This run uses the IHP SG13G2 PDK with a modified .lib file. The gates' delay, capacitance and power values were changed, so the results differ from those of the original IHP SG13G2. The other PDK files (.lef, .gds, wire RC) are unchanged.

[src/rtl/itams_ctrl.sv]
// rtl/itams_ctrl.sv - slow/fast trajectory attractor search controller for GRN nodes
// Optional cycle-length measurement (PSTEP/PCMP, period output) is built when ITAMS_PERIOD_EN is defined.
module itams_ctrl #(
  parameter int NNOS  = 8,
  parameter int CNT_W = 16
) (
  input  logic             clk,
  input  logic             rst,
  input  logic             start,
  input  logic [NNOS-1:0]  init_vec,
  input  logic [CNT_W-1:0] max_steps,
  input  logic [NNOS-1:0]  s0_vec,
  input  logic [NNOS-1:0]  s1_vec,
  output logic             reset_nos,
  output logic [NNOS-1:0]  init_state,
  output logic             start_s0,
  output logic             start_s1,
  output logic             busy,
  output logic             done,
  output logic             timeout,
  output logic [CNT_W-1:0] meet_steps,
  output logic [NNOS-1:0]  attractor,
  output logic [CNT_W-1:0] period
);

`ifdef ITAMS_PERIOD_EN
  typedef enum logic [2:0] {IDLE, LOAD, STEP, CMP, PSTEP, PCMP, DONE} state_t;
`else
  typedef enum logic [2:0] {IDLE, LOAD, STEP, CMP, DONE} state_t;
`endif

  state_t           state_q, state_d;
  logic [CNT_W-1:0] max_q, max_d;
  logic [CNT_W-1:0] step_cnt_q, step_cnt_d;
  logic             reset_nos_q, reset_nos_d;
  logic [NNOS-1:0]  init_state_q, init_state_d;
  logic             start_s0_q, start_s0_d;
  logic             start_s1_q, start_s1_d;
  logic             busy_q, busy_d;
  logic             done_q, done_d;
  logic             timeout_q, timeout_d;
  logic [CNT_W-1:0] meet_steps_q, meet_steps_d;
  logic [NNOS-1:0]  attractor_q, attractor_d;
`ifdef ITAMS_PERIOD_EN
  logic [CNT_W-1:0] period_cnt_q, period_cnt_d;
  logic [CNT_W-1:0] period_q, period_d;
`endif

  always_comb begin
    state_d      = state_q;
    max_d        = max_q;
    step_cnt_d   = step_cnt_q;
    timeout_d    = timeout_q;
    meet_steps_d = meet_steps_q;
    attractor_d  = attractor_q;
    init_state_d = '0;
`ifdef ITAMS_PERIOD_EN
    period_cnt_d = period_cnt_q;
    period_d     = period_q;
`endif
    case (state_q)
      IDLE, DONE: begin
        if (start) begin
          state_d      = LOAD;
          max_d        = max_steps;
          init_state_d = init_vec;
          step_cnt_d   = '0;
          timeout_d    = 1'b0;
          meet_steps_d = '0;
          attractor_d  = '0;
`ifdef ITAMS_PERIOD_EN
          period_cnt_d = '0;
          period_d     = '0;
`endif
        end
      end
      LOAD: state_d = STEP;
      STEP: begin
        step_cnt_d = step_cnt_q + CNT_W'(1);
        state_d    = CMP;
      end
      CMP: begin
        // After step 1 both trajectories sit on f(x0), so that equality is not a meet.
        if (step_cnt_q >= CNT_W'(2) && s0_vec == s1_vec) begin
          meet_steps_d = step_cnt_q;
          attractor_d  = s0_vec;
`ifdef ITAMS_PERIOD_EN
          state_d      = PSTEP;
`else
          state_d      = DONE;
`endif
        end else if (step_cnt_q >= max_q) begin
          timeout_d    = 1'b1;
          meet_steps_d = step_cnt_q;
          state_d      = DONE;
        end else begin
          state_d = STEP;
        end
      end
`ifdef ITAMS_PERIOD_EN
      PSTEP: begin
        period_cnt_d = period_cnt_q + CNT_W'(1);
        state_d      = PCMP;
      end
      PCMP: begin
        if (s1_vec == attractor_q) begin
          period_d = period_cnt_q;
          state_d  = DONE;
        end else if (period_cnt_q >= max_q) begin
          timeout_d = 1'b1;
          state_d   = DONE;
        end else begin
          state_d = PSTEP;
        end
      end
`endif
      default: state_d = IDLE;
    endcase

    // Strobes and status are registered from the next state so they align with it.
    reset_nos_d = (state_d == LOAD);
    start_s0_d  = (state_d == STEP);
`ifdef ITAMS_PERIOD_EN
    start_s1_d  = (state_d == STEP) || (state_d == PSTEP);
`else
    start_s1_d  = (state_d == STEP);
`endif
    busy_d      = (state_d != IDLE) && (state_d != DONE);
    done_d      = (state_d == DONE);
  end

  always_ff @(posedge clk) begin
    if (rst) begin
      state_q      <= IDLE;
      max_q        <= '0;
      step_cnt_q   <= '0;
      reset_nos_q  <= 1'b0;
      init_state_q <= '0;
      start_s0_q   <= 1'b0;
      start_s1_q   <= 1'b0;
      busy_q       <= 1'b0;
      done_q       <= 1'b0;
      timeout_q    <= 1'b0;
      meet_steps_q <= '0;
      attractor_q  <= '0;
`ifdef ITAMS_PERIOD_EN
      period_cnt_q <= '0;
      period_q     <= '0;
`endif
    end else begin
      state_q      <= state_d;
      max_q        <= max_d;
      step_cnt_q   <= step_cnt_d;
      reset_nos_q  <= reset_nos_d;
      init_state_q <= init_state_d;
      start_s0_q   <= start_s0_d;
      start_s1_q   <= start_s1_d;
      busy_q       <= busy_d;
      done_q       <= done_d;
      timeout_q    <= timeout_d;
      meet_steps_q <= meet_steps_d;
      attractor_q  <= attractor_d;
`ifdef ITAMS_PERIOD_EN
      period_cnt_q <= period_cnt_d;
      period_q     <= period_d;
`endif
    end
  end

  assign reset_nos  = reset_nos_q;
  assign init_state = init_state_q;
  assign start_s0   = start_s0_q;
  assign start_s1   = start_s1_q;
  assign busy       = busy_q;
  assign done       = done_q;
  assign timeout    = timeout_q;
  assign meet_steps = meet_steps_q;
  assign attractor  = attractor_q;
`ifdef ITAMS_PERIOD_EN
  assign period     = period_q;
`else
  assign period     = '0;
`endif

endmodule

[config.mk]
export PLATFORM = ihp-sg13g2
export DESIGN_NAME = itams_ctrl
export DESIGN_NICKNAME = d
export VERILOG_FILES = /design/src/rtl/itams_ctrl.sv
export SDC_FILE = /design/constraint.sdc
export NUM_CORES = 1
export LEC_CHECK = 0
export BUFFER_PORTS_ARGS = -buffer_cell sg13g2_buf_4
export CAP_MARGIN = 20
export CORE_MARGIN = 22
export CORE_UTILIZATION = 43
export CTS_CLUSTER_DIAMETER = 40
export DETAILED_ROUTE_END_ITERATION = 8
export LIB_FILES = /design/modified/sg13g2_stdcell_typ_1p20V_25C.lib
export PLACE_DENSITY = 0.65
export SKIP_CTS_REPAIR_TIMING = 1
export SYNTH_ARGS = -nofsm -noshare
export SYNTH_HDL_FRONTEND = slang
export SYNTH_SLANG_ARGS = --single-unit
export TNS_END_PERCENT = 1
[constraint.sdc]
create_clock -name clk -period 2 [get_ports clk]
set_input_delay 0.2 -clock clk [delete_from_list [all_inputs] [get_ports clk]]
set_output_delay 0.2 -clock clk [all_outputs]
set_load 0.1 [all_outputs]
[ihp-sg13g2_excerpts/config.mk]
# Excerpt of ihp-sg13g2/config.mk
# The design's config.mk overrides what is set with ?=.
export DONT_USE_CELLS += \
sg13g2_lgcp_1 \
sg13g2_sighold \
sg13g2_slgcp_1 \
sg13g2_dfrbp_2
export IO_PLACER_V ?= Metal2
export IO_PLACER_H ?= Metal3
export CORE_MARGIN ?= 17.5
export PLACE_DENSITY ?= 0.65
export MIN_ROUTING_LAYER    ?= Metal2
export MAX_ROUTING_LAYER    ?= Metal5
[ihp-sg13g2_excerpts/tech.lef]
# Excerpt of ihp-sg13g2/lef/sg13g2_tech.lef
LAYER Metal2
  TYPE ROUTING ;
  DIRECTION VERTICAL ;
  PITCH 0.48 ;
  WIDTH 0.20 ;
END Metal2
LAYER Metal3
  TYPE ROUTING ;
  DIRECTION HORIZONTAL ;
  PITCH 0.42 ;
  WIDTH 0.20 ;
END Metal3
LAYER Metal4
  TYPE ROUTING ;
  DIRECTION VERTICAL ;
  PITCH 0.48 ;
  WIDTH 0.20 ;
END Metal4
LAYER Metal5
  TYPE ROUTING ;
  DIRECTION HORIZONTAL ;
  PITCH 0.42 ;
  WIDTH 0.20 ;
END Metal5
# Excerpt of ihp-sg13g2/lef/sg13g2_stdcell.lef
SITE CoreSite
  CLASS CORE ;
  SIZE 0.48 BY 3.78 ;
END CoreSite
[ihp-sg13g2_excerpts/setRC.tcl]
# Excerpt of ihp-sg13g2/setRC.tcl
# kohm/um and pF/um, for estimates until the routed wires are extracted.
set_layer_rc -layer Metal2 -resistance 2.53519E-03 -capacitance 1.69121E-04
set_layer_rc -layer Metal3 -resistance 1.54329E-03 -capacitance 1.82832E-04
set_layer_rc -layer Metal4 -resistance 6.31424E-04 -capacitance 1.66454E-04
set_layer_rc -layer Metal5 -resistance 6.84051E-04 -capacitance 8.57431E-05
set_wire_rc -signal -resistance 2.07259E-03 -capacitance 1.73072E-04
set_wire_rc -clock -resistance 2.48603E-03 -capacitance 1.44812E-04
[ihp-sg13g2_excerpts/modified/cells.lib]
/* Modified .lib (not the original IHP SG13G2 values) */
/* Excerpt of the modified library that the flow read. It holds, for a selection of cell families,
   the type with the most instances after synthesis of the first run. Some cells of the worst setup
   path after synthesis of the first run are included. Some of that path's arcs have their delay
   table, with only the index points near the path's slews and loads. The other tables are samples,
   cut to their first index points. Other cells, attributes and tables are omitted. */
/* /design/modified/sg13g2_stdcell_typ_1p20V_25C.lib (modified) */
library (sg13g2_stdcell_typ_1p20V_25C) {
  delay_model : table_lookup;
  capacitive_load_unit (1,pf);
  leakage_power_unit : "1pW";
  time_unit : "1ns";
  voltage_unit : "1V";
  input_threshold_pct_fall : 50;
  input_threshold_pct_rise : 50;
  nom_voltage : 1.2;
  output_threshold_pct_fall : 50;
  output_threshold_pct_rise : 50;
  slew_lower_threshold_pct_fall : 20;
  slew_lower_threshold_pct_rise : 20;
  slew_upper_threshold_pct_fall : 80;
  slew_upper_threshold_pct_rise : 80;
  power_lut_template (POWER_7x7ds1) {
    variable_1 : input_transition_time;
    variable_2 : total_output_net_capacitance;
  }
  lu_table_template (TIMING_DELAY_7x7ds1) {
    variable_1 : input_net_transition;
    variable_2 : total_output_net_capacitance;
  }
  power_lut_template (passive_POWER_7x1ds1) {
    variable_1 : input_transition_time;
  }
  cell (sg13g2_a21oi_1) {
    area : 9.072;
    cell_leakage_power : 140.807;
    pin (Y) {
      direction : "output";
      function : "!((A1*A2)+B1)";
      timing () {
        related_pin : "A1";
        timing_sense : negative_unate;
        timing_type : combinational;
        cell_rise (TIMING_DELAY_7x7ds1) {
          index_1 ("0.0186, 0.0966");
          index_2 ("0.001, 0.0234");
          values ( \
            "0.0741181, 0.282351", \
            "0.114784, 0.333636" \
          );
        }
      }
      internal_power () {
        related_pin : "B1";
        rise_power (POWER_7x7ds1) {
          index_1 ("0.0186, 0.0966, 0.174");
          index_2 ("0.001, 0.0234");
          values ( \
            "0.00145515, 0.00174549", \
            "0.00141658, 0.00158401", \
            "0.00151651, 0.00153434" \
          );
        }
      }
    }
    pin (A1) {
      direction : "input";
      capacitance : 0.00232072;
    }
    pin (A2) {
      direction : "input";
      capacitance : 0.00234811;
    }
    pin (B1) {
      direction : "input";
      capacitance : 0.00221628;
    }
  }
  cell (sg13g2_and2_1) {
    area : 9.072;
    cell_leakage_power : 118.345;
    pin (X) {
      direction : "output";
      function : "(A*B)";
      timing () {
        related_pin : "A";
        timing_sense : positive_unate;
        timing_type : combinational;
        cell_rise (TIMING_DELAY_7x7ds1) {
          index_1 ("0.0186, 0.0966, 0.174");
          index_2 ("0.001, 0.0234");
          values ( \
            "0.0868497, 0.176957", \
            "0.129018, 0.220401", \
            "0.15669, 0.249155" \
          );
        }
      }
    }
    pin (A) {
      direction : "input";
      capacitance : 0.00213575;
    }
    pin (B) {
      direction : "input";
      capacitance : 0.00213034;
    }
  }
  cell (sg13g2_buf_1) {
    area : 7.2576;
    cell_leakage_power : 141.206;
    pin (X) {
      direction : "output";
      function : "A";
      timing () {
        related_pin : "A";
        timing_sense : positive_unate;
        timing_type : combinational;
        cell_rise (TIMING_DELAY_7x7ds1) {
          index_1 ("0.0186, 0.0966, 0.174");
          index_2 ("0.001, 0.0234, 0.039, 0.0648");
          values ( \
            "0.0690843, 0.160288, 0.220858, 0.320838", \
            "0.115334, 0.207427, 0.268096, 0.367919", \
            "0.144265, 0.237383, 0.297937, 0.397928" \
          );
        }
      }
    }
    pin (A) {
      direction : "input";
      capacitance : 0.00185598;
    }
  }
  cell (sg13g2_dfrbpq_1) {
    area : 48.9888;
    cell_leakage_power : 551.357;
    pin (Q) {
      direction : "output";
      function : "IQ";
      timing () {
        related_pin : "CLK";
        timing_sense : non_unate;
        timing_type : rising_edge;
        cell_rise (TIMING_DELAY_7x7ds1) {
          index_1 ("0.0186, 0.0966, 0.174");
          index_2 ("0.108, 0.18");
          values ( \
            "0.606858, 0.871763", \
            "0.657375, 0.922449", \
            "0.691275, 0.956245" \
          );
        }
      }
    }
    pin (CLK) {
      direction : "input";
      capacitance : 0.00238192;
      internal_power () {
        rise_power (passive_POWER_7x1ds1) {
          index_1 ("0.0186, 0.0966");
          values ( \
            "0.00872697, 0.0084218" \
          );
        }
      }
    }
    pin (D) {
      direction : "input";
      capacitance : 0.00122087;
    }
    pin (RESET_B) {
      direction : "input";
      capacitance : 0.00437453;
    }
    ff (IQ,IQN) {
      clear : "RESET_B'";
      clocked_on : "CLK";
      next_state : "D";
    }
  }
  cell (sg13g2_inv_1) {
    area : 5.4432;
    cell_leakage_power : 101.435;
    pin (Y) {
      direction : "output";
      function : "!(A)";
      timing () {
        related_pin : "A";
        timing_sense : negative_unate;
        timing_type : combinational;
        cell_fall (TIMING_DELAY_7x7ds1) {
          index_1 ("0.0186, 0.0966");
          index_2 ("0.001, 0.0234");
          values ( \
            "0.0268431, 0.0974001", \
            "0.0535737, 0.159098" \
          );
        }
      }
    }
    pin (A) {
      direction : "input";
      capacitance : 0.00209324;
    }
  }
  cell (sg13g2_nand2_1) {
    area : 7.2576;
    cell_leakage_power : 122.681;
    pin (Y) {
      direction : "output";
      function : "!(A*B)";
      internal_power () {
        related_pin : "B";
        rise_power (POWER_7x7ds1) {
          index_1 ("0.0186, 0.0966");
          index_2 ("0.001, 0.0234, 0.039");
          values ( \
            "0.00151534, 0.00162995, 0.00161078", \
            "0.00139683, 0.0015242, 0.00152824" \
          );
        }
      }
    }
    pin (A) {
      direction : "input";
      capacitance : 0.00288593;
    }
    pin (B) {
      direction : "input";
      capacitance : 0.00297812;
    }
  }
  cell (sg13g2_nand4_1) {
    area : 10.8864;
    pin (Y) {
      direction : "output";
      function : "!(A*B*C*D)";
      timing () {
        related_pin : "C";
        timing_sense : negative_unate;
        timing_type : combinational;
        cell_rise (TIMING_DELAY_7x7ds1) {
          index_1 ("0.0186, 0.0966, 0.174, 0.3294");
          index_2 ("0.001, 0.0234, 0.039");
          values ( \
            "0.0407683, 0.119406, 0.17257", \
            "0.0789218, 0.172742, 0.226985", \
            "0.101028, 0.21639, 0.275764", \
            "0.13055, 0.285662, 0.358728" \
          );
        }
      }
    }
    pin (A) {
      direction : "input";
      capacitance : 0.00287103;
    }
    pin (B) {
      direction : "input";
      capacitance : 0.00301034;
    }
    pin (C) {
      direction : "input";
      capacitance : 0.00302907;
    }
    pin (D) {
      direction : "input";
      capacitance : 0.00299934;
    }
  }
  cell (sg13g2_nor2_1) {
    area : 7.2576;
    cell_leakage_power : 90.3866;
    pin (Y) {
      direction : "output";
      function : "!(A+B)";
      timing () {
        related_pin : "B";
        timing_sense : negative_unate;
        timing_type : combinational;
        cell_rise (TIMING_DELAY_7x7ds1) {
          index_1 ("0.0186, 0.0966");
          index_2 ("0.001, 0.0234");
          values ( \
            "0.0517478, 0.245111", \
            "0.0851447, 0.296654" \
          );
        }
      }
    }
    pin (A) {
      direction : "input";
      capacitance : 0.0022501;
    }
    pin (B) {
      direction : "input";
      capacitance : 0.0021601;
    }
  }
  cell (sg13g2_o21ai_1) {
    area : 9.072;
    cell_leakage_power : 127.906;
    pin (Y) {
      direction : "output";
      function : "!((A1+A2)*B1)";
      timing () {
        related_pin : "A1";
        timing_sense : negative_unate;
        timing_type : combinational;
        cell_rise (TIMING_DELAY_7x7ds1) {
          index_1 ("0.0186, 0.0966, 0.174");
          index_2 ("0.001, 0.0234");
          values ( \
            "0.113631, 0.380166", \
            "0.162092, 0.435254", \
            "0.193603, 0.4824" \
          );
        }
      }
    }
    pin (A1) {
      direction : "input";
      capacitance : 0.00246123;
    }
    pin (A2) {
      direction : "input";
      capacitance : 0.00243864;
    }
    pin (B1) {
      direction : "input";
      capacitance : 0.00234303;
    }
  }
  cell (sg13g2_or4_1) {
    area : 14.5152;
    cell_leakage_power : 119.145;
    pin (X) {
      direction : "output";
      function : "(A+B+C+D)";
      timing () {
        related_pin : "A";
        timing_sense : positive_unate;
        timing_type : combinational;
        cell_rise (TIMING_DELAY_7x7ds1) {
          index_1 ("0.0186, 0.0966, 0.174");
          index_2 ("0.001, 0.0234, 0.039");
          values ( \
            "0.078358, 0.159142, 0.210396", \
            "0.128331, 0.208937, 0.260209", \
            "0.162863, 0.244902, 0.295987" \
          );
        }
      }
    }
    pin (A) {
      direction : "input";
      capacitance : 0.00243258;
    }
    pin (B) {
      direction : "input";
      capacitance : 0.00234732;
    }
    pin (C) {
      direction : "input";
      capacitance : 0.00231653;
    }
    pin (D) {
      direction : "input";
      capacitance : 0.00223935;
    }
  }
  cell (sg13g2_tiehi) {
    area : 7.2576;
    cell_leakage_power : 92.3251;
    pin (L_HI) {
      direction : "output";
      function : "1";
    }
  }
  cell (sg13g2_xor2_1) {
    area : 14.5152;
    cell_leakage_power : 158.943;
    pin (X) {
      direction : "output";
      function : "(A^B)";
      timing () {
        related_pin : "A";
        timing_sense : non_unate;
        timing_type : combinational;
        cell_rise (TIMING_DELAY_7x7ds1) {
          index_1 ("0.0186, 0.0966, 0.174");
          index_2 ("0.001, 0.0234, 0.039");
          values ( \
            "0.0698842, 0.226894, 0.334429", \
            "0.103934, 0.266283, 0.374168", \
            "0.124771, 0.29944, 0.408228" \
          );
        }
      }
    }
    pin (A) {
      direction : "input";
      capacitance : 0.00448131;
    }
    pin (B) {
      direction : "input";
      capacitance : 0.00400578;
    }
  }
}
The following results are with the modified .lib, not the original.
Use of the excerpt's cells after synthesis of the first run.
Cells by type: dfrbpq_1 (number 71, area of all instances 3478.2 um^2); nand2_1 (number 54, area of all instances 391.9 um^2); buf_1 (number 43, area of all instances 312.1 um^2); a21oi_1 (number 37, area of all instances 335.7 um^2); o21ai_1 (number 32, area of all instances 290.3 um^2); nor2_1 (number 30, area of all instances 217.7 um^2); inv_1 (number 26, area of all instances 141.5 um^2); nand4_1 (number 25, area of all instances 272.2 um^2); or4_1 (number 16, area of all instances 232.2 um^2); and2_1 (number 16, area of all instances 145.2 um^2); xor2_1 (number 9, area of all instances 130.6 um^2); tiehi (number 1, area of all instances 7.3 um^2); other types (23) (number 165, area of all instances 2044.3 um^2); total (number 525, area of all instances 7999.2 um^2).

Slew, load and delay along the worst setup path after synthesis of the first run. OpenSTA, ideal clock, no wires.

Path type: register to register. Clock arrival at the launching flip-flop: 0.0000 ns.

Arcs: dfrbpq_1 (timing arc CLK -> Q, transitions rise -> rise, input transition 0.0000 ns, fanout 6, output load 0.1122 pF, cell delay 0.6102 ns, arrival at the output 0.6102 ns); nand2b_1 (timing arc A_N -> Y, transitions rise -> rise, input transition 0.6107 ns, fanout 2, output load 0.0043 pF, cell delay 0.2236 ns, arrival at the output 0.8339 ns); inv_1 (timing arc A -> Y, transitions rise -> fall, input transition 0.0609 ns, fanout 2, output load 0.0066 pF, cell delay 0.0638 ns, arrival at the output 0.8977 ns); nor2_1 (timing arc B -> Y, transitions fall -> rise, input transition 0.0466 ns, fanout 1, output load 0.0019 pF, cell delay 0.0716 ns, arrival at the output 0.9693 ns); buf_1 (timing arc A -> X, transitions rise -> rise, input transition 0.0590 ns, fanout 7, output load 0.0205 pF, cell delay 0.1727 ns, arrival at the output 1.1420 ns); buf_1 (timing arc A -> X, transitions rise -> rise, input transition 0.1285 ns, fanout 10, output load 0.0310 pF, cell delay 0.2495 ns, arrival at the output 1.3915 ns); nand3_1 (timing arc C -> Y, transitions rise -> fall, input transition 0.1877 ns, fanout 1, output load 0.0029 pF, cell delay 0.1403 ns, arrival at the output 1.5318 ns); nand4_1 (timing arc C -> Y, transitions fall -> rise, input transition 0.1568 ns, fanout 1, output load 0.0012 pF, cell delay 0.0972 ns, arrival at the output 1.6290 ns).

Arrival: 1.6290 ns. Required time: 1.8261 ns. Setup slack: 0.1972 ns.

The following results are with the modified .lib, not the original.
==> run_results.csv, run 1 <==
group,metric,value,unit
outcome,status,"finished with violations",
outcome,violations,"max-fanout violations, negative setup slack",
logic_synthesis,syn_area_per_cell,15.2,um2
pwr,p_leak,788,nW
floorplanning,core,18000,um2
timing,hold_ws,21.6,ps
critical_path,r2r_end,"timeout",
logic_synthesis,ys_warn_count,1,
timing,hold_viol,0,
logic_synthesis,synth_cell_types,35,
route,routed-wl-metal4,462,um
route,drtIter0Drc,178,
layout,instances_no_fill,750,
critical_path,start_kind,"register",
logic_synthesis,netlist.area_leader.share,0.435,
floorplanning,taps,0,
global_route,grt_first_pass_wirelength,26800,um
global_route,grt_pass1_vias,4125,
timing,period_minus_slack,2130,ps
pwr,total_power,2.78,mW
critical_path,reg2regPathDepth,8,
floorplanning,die_h,180,um
logic_synthesis,yosysSeqAreaShare,0.435,
route,wl_metal2,9300,um
logic_synthesis,synth_top_cell_by_area,"dfrbpq_1",
pwr,ir_worst_vdd,3640,uV
floorplanning,initial_core_util,0.445,
critical_path,timing_worst_setup_path_type,"reg -> reg",
placed_design,place_hpwl,13800,um
route,route.metal3.wl,7400,um
layout,mostFrequentLayoutCell,"buf_4",
global_route,grt_antenna_before_repair,0,
route,wl,17200,um
critical_path,endpoint,"timeout",
timing,maxSlewHeadroom,0.805,
logic_synthesis,ys_ff_latch,71,
clock_tree,clk_pin_slew,50,ps
clock_tree,clkLatencyLatePin,450,ps
logic_synthesis,synth_area_leaders,"dfrbpq_1, nand2_1, a21oi_1",
floorplanning,dieArea,32500,um2
timing,slew_viol_final,0,
route,wl_per_cell,22.9,um
placed_design,portBuffers,80,
clock_tree,cts_tree,"done",
placed_design,gp_congestion,0.508,
route,post_drt_via_cell_ratio,5.55,
timing,fmax,0.469,GHz
layout,diodes,0,
clock_tree,htreeDepth,4,
critical_path,r2r-start,"step_cnt_q[13]",
floorplanning,row_count,35,
layout,layout-drive-gt1-share,0.183,
timing,layout_setup_ws,-133,ps
logic_synthesis,syn-cell-area,8000,um2
critical_path,r2r_slack,-130,ps
layout,syn_to_final_growth,30.3,%
timing,drv_fanout,1,
timing,rsz0062_at_grt,"true",
logic_synthesis,postSynthCellCount,525,
route,drcViolationCount,0,
route,ant_nets,0,
layout,layout_common_cells,"buf_4, tiehi, buf_1, dfrbpq_1, nand2_1",
route,drt_first_pass_iters,4,
pwr,cellPowerDensity,266,nW/um2
critical_path,cp.required,2230,ps
run,maxCapViolCount,0,
floorplanning,io-pin-count,97,
logic_synthesis,synth_ff_type,"dfrbpq_1",
timing,fin_crit_sh,1.07,
placed_design,placed_cells,700,
clock_tree,cts_inserted_buffers,17,
global_route,grt-ovfl-total,0,
timing,fin_worst_skew,6.23,ps
critical_path,cp_max_fo,6,
clock_tree,cts_root_buffer,"buf_4",
layout,final_util,0.580,
critical_path,critPathCaptureType,"register",
timing,tightestPinTransition,489,ps
critical_path,crit_start,"step_cnt_q[13]",
global_route,grt_max_degree,17,
clock_tree,clkSinkCount,71,
route,vias,4164,
critical_path,cp.arrival,2360,ps
worst_hold_path,hold_path_class,"in -> reg",
layout,fin_nets,786,
global_route,grt_use_total,0.0710,
floorplanning,die_w,180,um
clock_tree,clk_path_buf_depth,2,
timing,setup_viol,16,
## how the worst min path moves through the flow
stage	slack, ps	start	cells after the start	endpoint
final	20	max_steps[6]	3	max_q[6]
after global routing	3	start	2	timeout
after CTS	-80	init_vec[5]	2	init_state[5]
after detailed placement	410	init_vec[5]	2	init_state[5]
after global placement	400	max_q[7]	2	max_q[7]
after floorplan	320	init_vec[0]	1	init_state[0]
## metal layers
metal   vias up  track usage  share of wire
Metal5        -            0        0.00012
Metal4        2            0          0.027
Metal3       86        0.114           0.43
Metal2     1862        0.177           0.54
Metal1     2214            -              -
## cells in the mapped netlist (all sizes together), types with 9 or more instances
cell,n
a21oi,39
a22oi,14
and2,16
buf,71
dfrbpq,71
inv,26
nand2,54
nand2b,14
nand3,27
nand3b,18
nand4,25
nor2,31
nor3,26
nor4,9
o21ai,32
or4,16
xor2,9
## flip-flops by register name, indices dropped and copies added, names as in the netlist
| signal | flops |
|---|---|
| meet_steps | 16 |
| init_state | 8 |
| attractor | 8 |
| state_q | 3 |
| reset_nos | 1 |
| timeout | 1 |
| step_cnt_q | 16 |
| busy | 1 |
| max_q | 16 |
| start_s1 | 1 |
## layout make-up
type | instances | area [um2]
flip-flops and latches | 71 | 3490
multi-input cells | 355 | 3520
fillers | 1020 | 7550
repair buffers | 185 | 2170
tie cells | 87 | 631
clock buffers | 26 | 474
inverters | 26 | 142
## worst max-delay path, cell delays in order, from the launching register on
cell and delay, ps:
dfrbpq_2 270, xnor2_1 120, nand4_1 230, or4_1 300, a221oi_1 190, buf_2 250, buf_8 140, o21ai_1 140
a221oi_1 270
## power by group
part | switching (mW) | total (mW) | internal, mW
sequential | 0.0178 | 1.57 | 1.56
combinational | 0.288 | 0.408 | 0.120
clock | 0.359 | 0.796 | 0.436
total | 0.665 | 2.78 | 2.11
## cell families (layout without fill, tap and decap cells)
family | Yosys count | count (layout) | share of synthesized area
XOR/XNOR | 15 | 15 | 0.0272
AND/OR/NAND/NOR | 248 | 248 | 0.295
AO/OA/AOI/OAI | 92 | 92 | 0.113
flip-flops | 71 | 71 | 0.435
other | 2 | 87 | 0.00181
buffers and inverters | 97 | 237 | 0.128
## through the flow
stage	TNS, ps	cell area (um2)	worst slack [ps]
global placement	-1570	9500	-121
global route	-5770	10400	-367
detailed placement	-1600	9510	-111
floorplan	0	8620	197
CTS	-2920	9980	-218
finish	-1060	10400	-133
(Power assumes the default switching activity.)
==> run 2, diff against run 1 <==
--- a/config.mk
+++ b/config.mk
@@ -17,4 +17,4 @@
 export SYNTH_ARGS = -nofsm -noshare
 export SYNTH_HDL_FRONTEND = slang
 export SYNTH_SLANG_ARGS = --single-unit
-export TNS_END_PERCENT = 1
+export TNS_END_PERCENT = 50
The following results are with the modified .lib, not the original.
==> run_results.csv, run 2 (synthesis results as in run 1) <==
group,metric,value,unit
pwr,power.clock.fraction,0.286,
route,route.metal3.wl,7410,um
timing,layout_setup_ws,-110,ps
clock_tree,cts_root_buffer,"buf_4",
pwr,power_frac_seq,0.565,
critical_path,r2r_slack,-110,ps
critical_path,critical-path-top-delay-family,"simple AND/OR/NAND/NOR gates",
global_route,grt_pass1_vias,4125,
timing,fin_crit_sh,1.06,
floorplanning,initial_core_util,0.445,
route,post_drt_via_cell_ratio,5.58,
route,routed-wl-metal4,586,um
worst_hold_path,hold_start,"max_steps[6]",
worst_hold_path,hold_depth,3,
clock_tree,clk_pin_slew,50,ps
critical_path,critPathCaptureType,"register",
route,wl,17200,um
layout,diodes,0,
timing,maxSlewHeadroom,0.800,
outcome,status,"finished with violations",
route,ant_nets,0,
critical_path,start_kind,"register",
layout,multi_input_area,3520,um2
timing,fmax,0.474,GHz
critical_path,crit_slowest_cell,"or4_1",
critical_path,crit_buf_inv,3,
critical_path,r2r-start,"step_cnt_q[13]",
clock_tree,clkLatencyLatePin,450,ps
floorplanning,io-pin-count,97,
pwr,ir_worst_vdd,3640,uV
pwr,p_int,2.12,mW
global_route,grt_max_degree,17,
timing,setup_viol,16,
critical_path,crit_start,"step_cnt_q[13]",
placed_design,placed_cell_area,9510,um2
route,drt_first_pass_iters,4,
floorplanning,row_count,35,
placed_design,portBuffers,80,
layout,fin_area,10500,um2
worst_hold_path,min_to,"max_q[6]",
floorplanning,die_w,180,um
timing,fin_worst_skew,8.03,ps
pwr,cellPowerDensity,266,nW/um2
global_route,grt_antenna_before_repair,0,
global_route,grt_first_pass_wirelength,26800,um
timing,hold_viol,0,
route,vias,4191,
route,drtIter0Drc,183,
layout,layout_common_cells,"buf_4, tiehi, buf_1, dfrbpq_1, nand2_1",
placed_design,place_hpwl,13800,um
critical_path,r2r_end,"meet_steps[13]",
route,wl_per_cell,22.9,um
run,maxCapViolCount,0,
critical_path,crit_chain,"xnor2_1, nand4_1, or4_1, a221oi_1, buf_2, buf_2, buf_8, or4_1, nand4_1",
floorplanning,dieArea,32500,um2
timing,slew_viol_final,0,
layout,final_util,0.583,
clock_tree,clkSinkCount,71,
floorplanning,taps,0,
pwr,switching_share,0.239,
outcome,violations,"max-fanout violations, negative setup slack",
clock_tree,clk_path_buf_depth,2,
pwr,power.share.combinational,0.149,
clock_tree,cts_tree,"done",
layout,fillers,1016,
layout,seq_area,3500,um2
pwr,p_leak,784,nW
pwr,p_sw,665,uW
placed_design,gp_congestion,0.508,
clock_tree,htreeDepth,4,
critical_path,reg2regPathDepth,9,
global_route,grt-ovfl-total,0,
timing,rsz0062_at_grt,"true",
critical_path,cp.arrival,2340,ps
timing,tightestPinTransition,502,ps
layout,mostFrequentLayoutCell,"buf_4",
global_route,grt_use_total,0.0710,
layout,fin_nets,787,
layout,layout-drive-gt1-share,0.193,
layout,syn_to_final_growth,30.9,%
floorplanning,die_h,180,um
floorplanning,core,18000,um2
critical_path,cp.required,2230,ps
critical_path,cp_max_fo,7,
route,wl_metal2,9190,um
clock_tree,cts_inserted_buffers,17,
timing,drv_fanout,1,
critical_path,timing_worst_setup_path_type,"reg -> reg",
route,drcViolationCount,0,
route,top_layer,"Metal5",
timing,period_minus_slack,2110,ps
worst_hold_path,hold_path_class,"in -> reg",
critical_path,slowest_delay,300,ps
run 2: cell count changes in the layout (fill, tap and decap cells not counted), sizes merged:
cell	change
buf	+1
run 2: power by group through the flow:
stage / Combinational [mW] / Sequential (mW) / Clock [mW]
6_report: 0.415 / 1.57 / 0.795
5_1_grt: 0.454 / 1.58 / 0.884
4_1_cts: 0.379 / 1.57 / 0.824
3_5_place_dp: 0.376 / 1.60 / 0
3_3_place_gp: 0.371 / 1.59 / 0
2_1_floorplan: 0.233 / 1.64 / 0
run 2: through the flow:
| step | setup TNS (ps) | total power [mW] | cells | hold slack, ps | setup WS [ps] |
|---|---|---|---|---|---|
| 3_5_place_dp | -1600 | 1.97 | 700 | 407 | -111 |
| 2_1_floorplan | 0 | 1.87 | 610 | 315 | 197 |
| 5_1_grt | -5780 | 2.91 | 751 | 2.55 | -360 |
| 3_3_place_gp | -1570 | 1.96 | 699 | 405 | -121 |
| 6_report | -1260 | 2.78 | 751 | 21.7 | -110 |
| 4_1_cts | -2920 | 2.78 | 726 | -80.2 | -218 |
run 2: worst max path at each step:
stage	depth (start not counted)	end	slack, ps
after detailed placement	8	timeout	-110
after global placement	8	timeout	-120
after global routing	8	timeout	-360
final	9	meet_steps[13]	-110
after CTS	8	timeout	-220
after floorplan	7	meet_steps[1]	200
run 2: worst reg2reg max path, stage delays in order (launching register included):
cell and delay, ps:
dfrbpq_2 270, xnor2_1 120, nand4_1 230, or4_1 300
a221oi_1 190, buf_2 240, buf_2 160, buf_8 120
or4_1 100, nand4_1 160
run 2: routing by layer:
metal	vias up	global-route usage
Metal5	-	0
Metal1	2220	-
Metal2	1869	0.177
Metal4	2	0
Metal3	100	0.114
run 2: area by class of cell:
type | count | share of cell area
multi-input combinational | 355 | 0.337
sequential | 71 | 0.334
timing repair buffer | 186 | 0.210
tie | 87 | 0.0603
clock buffer | 26 | 0.0452
inverter | 26 | 0.0135
==> run 3, diff against run 2 <==
--- a/config.mk
+++ b/config.mk
@@ -7,12 +7,14 @@
 export LEC_CHECK = 0
 export BUFFER_PORTS_ARGS = -buffer_cell sg13g2_buf_4
 export CAP_MARGIN = 20
+export CELL_PAD_IN_SITES_DETAIL_PLACEMENT = 0
+export CELL_PAD_IN_SITES_GLOBAL_PLACEMENT = 1
 export CORE_MARGIN = 22
 export CORE_UTILIZATION = 43
 export CTS_CLUSTER_DIAMETER = 40
 export DETAILED_ROUTE_END_ITERATION = 8
 export LIB_FILES = /design/modified/sg13g2_stdcell_typ_1p20V_25C.lib
-export PLACE_DENSITY = 0.65
+export PLACE_DENSITY_LB_ADDON = 0.1
 export SKIP_CTS_REPAIR_TIMING = 1
 export SYNTH_ARGS = -nofsm -noshare
 export SYNTH_HDL_FRONTEND = slang
The following results are with the modified .lib, not the original.
==> run_results.csv, run 3 (synthesis results as in run 1) <==
group,metric,value,unit
critical_path,crit_start,"step_cnt_q[11]",
clock_tree,clk_path_buf_depth,2,
route,drcViolationCount,0,
timing,maxSlewHeadroom,0.823,
layout,syn_to_final_growth,33.8,%
worst_hold_path,hold_path_class,"in -> reg",
critical_path,critical-path-top-delay-family,"simple AND/OR/NAND/NOR gates",
critical_path,slowest_delay,330,ps
layout,fin_nets,797,
timing,hold_ws,-5.70,ps
floorplanning,initial_core_util,0.445,
clock_tree,cts_root_buffer,"buf_4",
critical_path,crit_cells,8,
route,wl_metal2,9250,um
global_route,grt_first_pass_wirelength,26900,um
global_route,grt-ovfl-total,0,
critical_path,cp_max_fo,7,
route,drt_first_pass_iters,4,
clock_tree,clkLatencyLatePin,460,ps
route,post_drt_via_cell_ratio,5.47,
critical_path,r2r-start,"step_cnt_q[11]",
floorplanning,dieArea,32500,um2
outcome,status,"finished with violations",
timing,slew_viol_final,0,
clock_tree,cts_tree,"done",
route,drtIter0Drc,138,
global_route,grt_pass1_vias,4271,
critical_path,critPathMostFrequentCell,"a221oi_1",
timing,fin_worst_skew,9.94,ps
route,wl,17800,um
placed_design,dp_slack,-72.3,ps
placed_design,portBuffers,80,
critical_path,timing_worst_setup_path_type,"reg -> reg",
outcome,violations,"negative hold slack, max-fanout violations",
floorplanning,taps,0,
placed_design,gp_congestion,0.544,
timing,fin_crit_sh,0.967,
layout,layout-drive-gt1-share,0.200,
route,route.metal3.wl,7990,um
critical_path,cp.arrival,2190,ps
critical_path,critPathCaptureType,"register",
timing,layout_setup_ws,65.5,ps
critical_path,reg2regPathDepth,8,
pwr,cellPowerDensity,261,nW/um2
pwr,p_leak,775,nW
layout,diodes,0,
run,maxCapViolCount,0,
route,routed-wl-metal4,524,um
placed_design,place_hpwl,14200,um
timing,drv_fanout,1,
timing,fmax,0.517,GHz
layout,mostFrequentLayoutCell,"buf_4",
timing,tightestPinTransition,444,ps
timing,setup_viol,0,
critical_path,start_kind,"register",
clock_tree,cts_inserted_buffers,17,
global_route,grtUsagemetal3,0.119,
global_route,grtUsagemetal2,0.172,
global_route,grt_max_degree,17,
timing,period_minus_slack,1930,ps
floorplanning,die_h,180,um
critical_path,endpoint,"timeout",
global_route,grt_antenna_before_repair,0,
critical_path,cp.required,2250,ps
critical_path,crit_slowest_cell,"dfrbpq_1",
floorplanning,row_count,35,
timing,hold_viol,1,
layout,layout_common_cells,"buf_4, buf_1, tiehi, dfrbpq_1, nand2_1",
global_route,gr-usage-metal4,0.000685,
route,ant_nets,0,
clock_tree,clkSinkCount,71,
route,wl_per_cell,23.4,um
clock_tree,clk_pin_slew,50,ps
floorplanning,io-pin-count,97,
worst_hold_path,hold_depth,3,
global_route,grt_use_total,0.0716,
timing,rsz0062_at_grt,"true",
critical_path,crit_chain,"nand2b_1, nand4_1, or4_1, a221oi_1, buf_2, buf_8, o21ai_1, a221oi_1",
critical_path,crit_buf_inv,2,
clock_tree,htreeDepth,4,
floorplanning,die_w,180,um
critical_path,r2r_end,"timeout",
pwr,ir_worst_vdd,3390,uV
global_route,grt-busiest-layer,"Metal2",
critical_path,r2r_slack,70,ps
floorplanning,core,18000,um2
route,vias,4163,
## run 3: cell types whose count changed in the layout (fill, tap and decap cells not counted), sizes merged
cell,before,now
dlygate4sd3,23,21
buf,189,201
## run 3: per-stage QoR
step            util  instances  instance area (um2)  TNS (ps)  total power, mW
6_report       0.596        761                10700         0             2.80
5_1_grt        0.596        761                10700     -1410             2.93
4_1_cts        0.558        733                10000     -1600             2.77
3_5_place_dp   0.532        707                 9560      -880             1.97
3_3_place_gp   0.532        707                 9560      -808             1.97
2_1_floorplan      -        610                 8620         0             1.87
## run 3: worst min path at each step
stage | startpoint | end
after global placement | init_vec[1] | init_state[1]
final | max_steps[5] | max_q[5]
after CTS | init_vec[1] | init_state[1]
after detailed placement | init_vec[1] | init_state[1]
after floorplan | init_vec[0] | init_state[0]
after global routing | max_steps[15] | max_q[15]
## run 3: report_power, final
| part | internal [mW] | total, mW | switching [mW] |
|---|---|---|---|
| Sequential | 1.55 | 1.57 | 0.0183 |
| Clock | 0.437 | 0.791 | 0.354 |
| Combinational | 0.141 | 0.434 | 0.293 |
| Total | 2.13 | 2.80 | 0.666 |
## run 3: layer usage
layer / up-vias / share of wire
Metal1: 2238 / -
Metal2: 1840 / 0.52
Metal3: 85 / 0.45
Metal4: 0 / 0.029
Metal5: - / 0
## run 3: worst reg2reg max path: stages, from the launching register on
cell	delay, ps
dfrbpq_1	330
nand2b_1	140
nand4_1	140
or4_1	280
a221oi_1	140
buf_2	230
buf_8	150
o21ai_1	120
a221oi_1	210
## run 3: final cells by class
| type | instances | area, um2 |
|---|---|---|
| inverter | 26 | 142 |
| sequential | 71 | 3490 |
| tie | 87 | 631 |
| clock buffer | 26 | 474 |
| timing repair buffer | 196 | 2430 |
| multi-input combinational | 355 | 3540 |
| fill | 993 | 7260 |
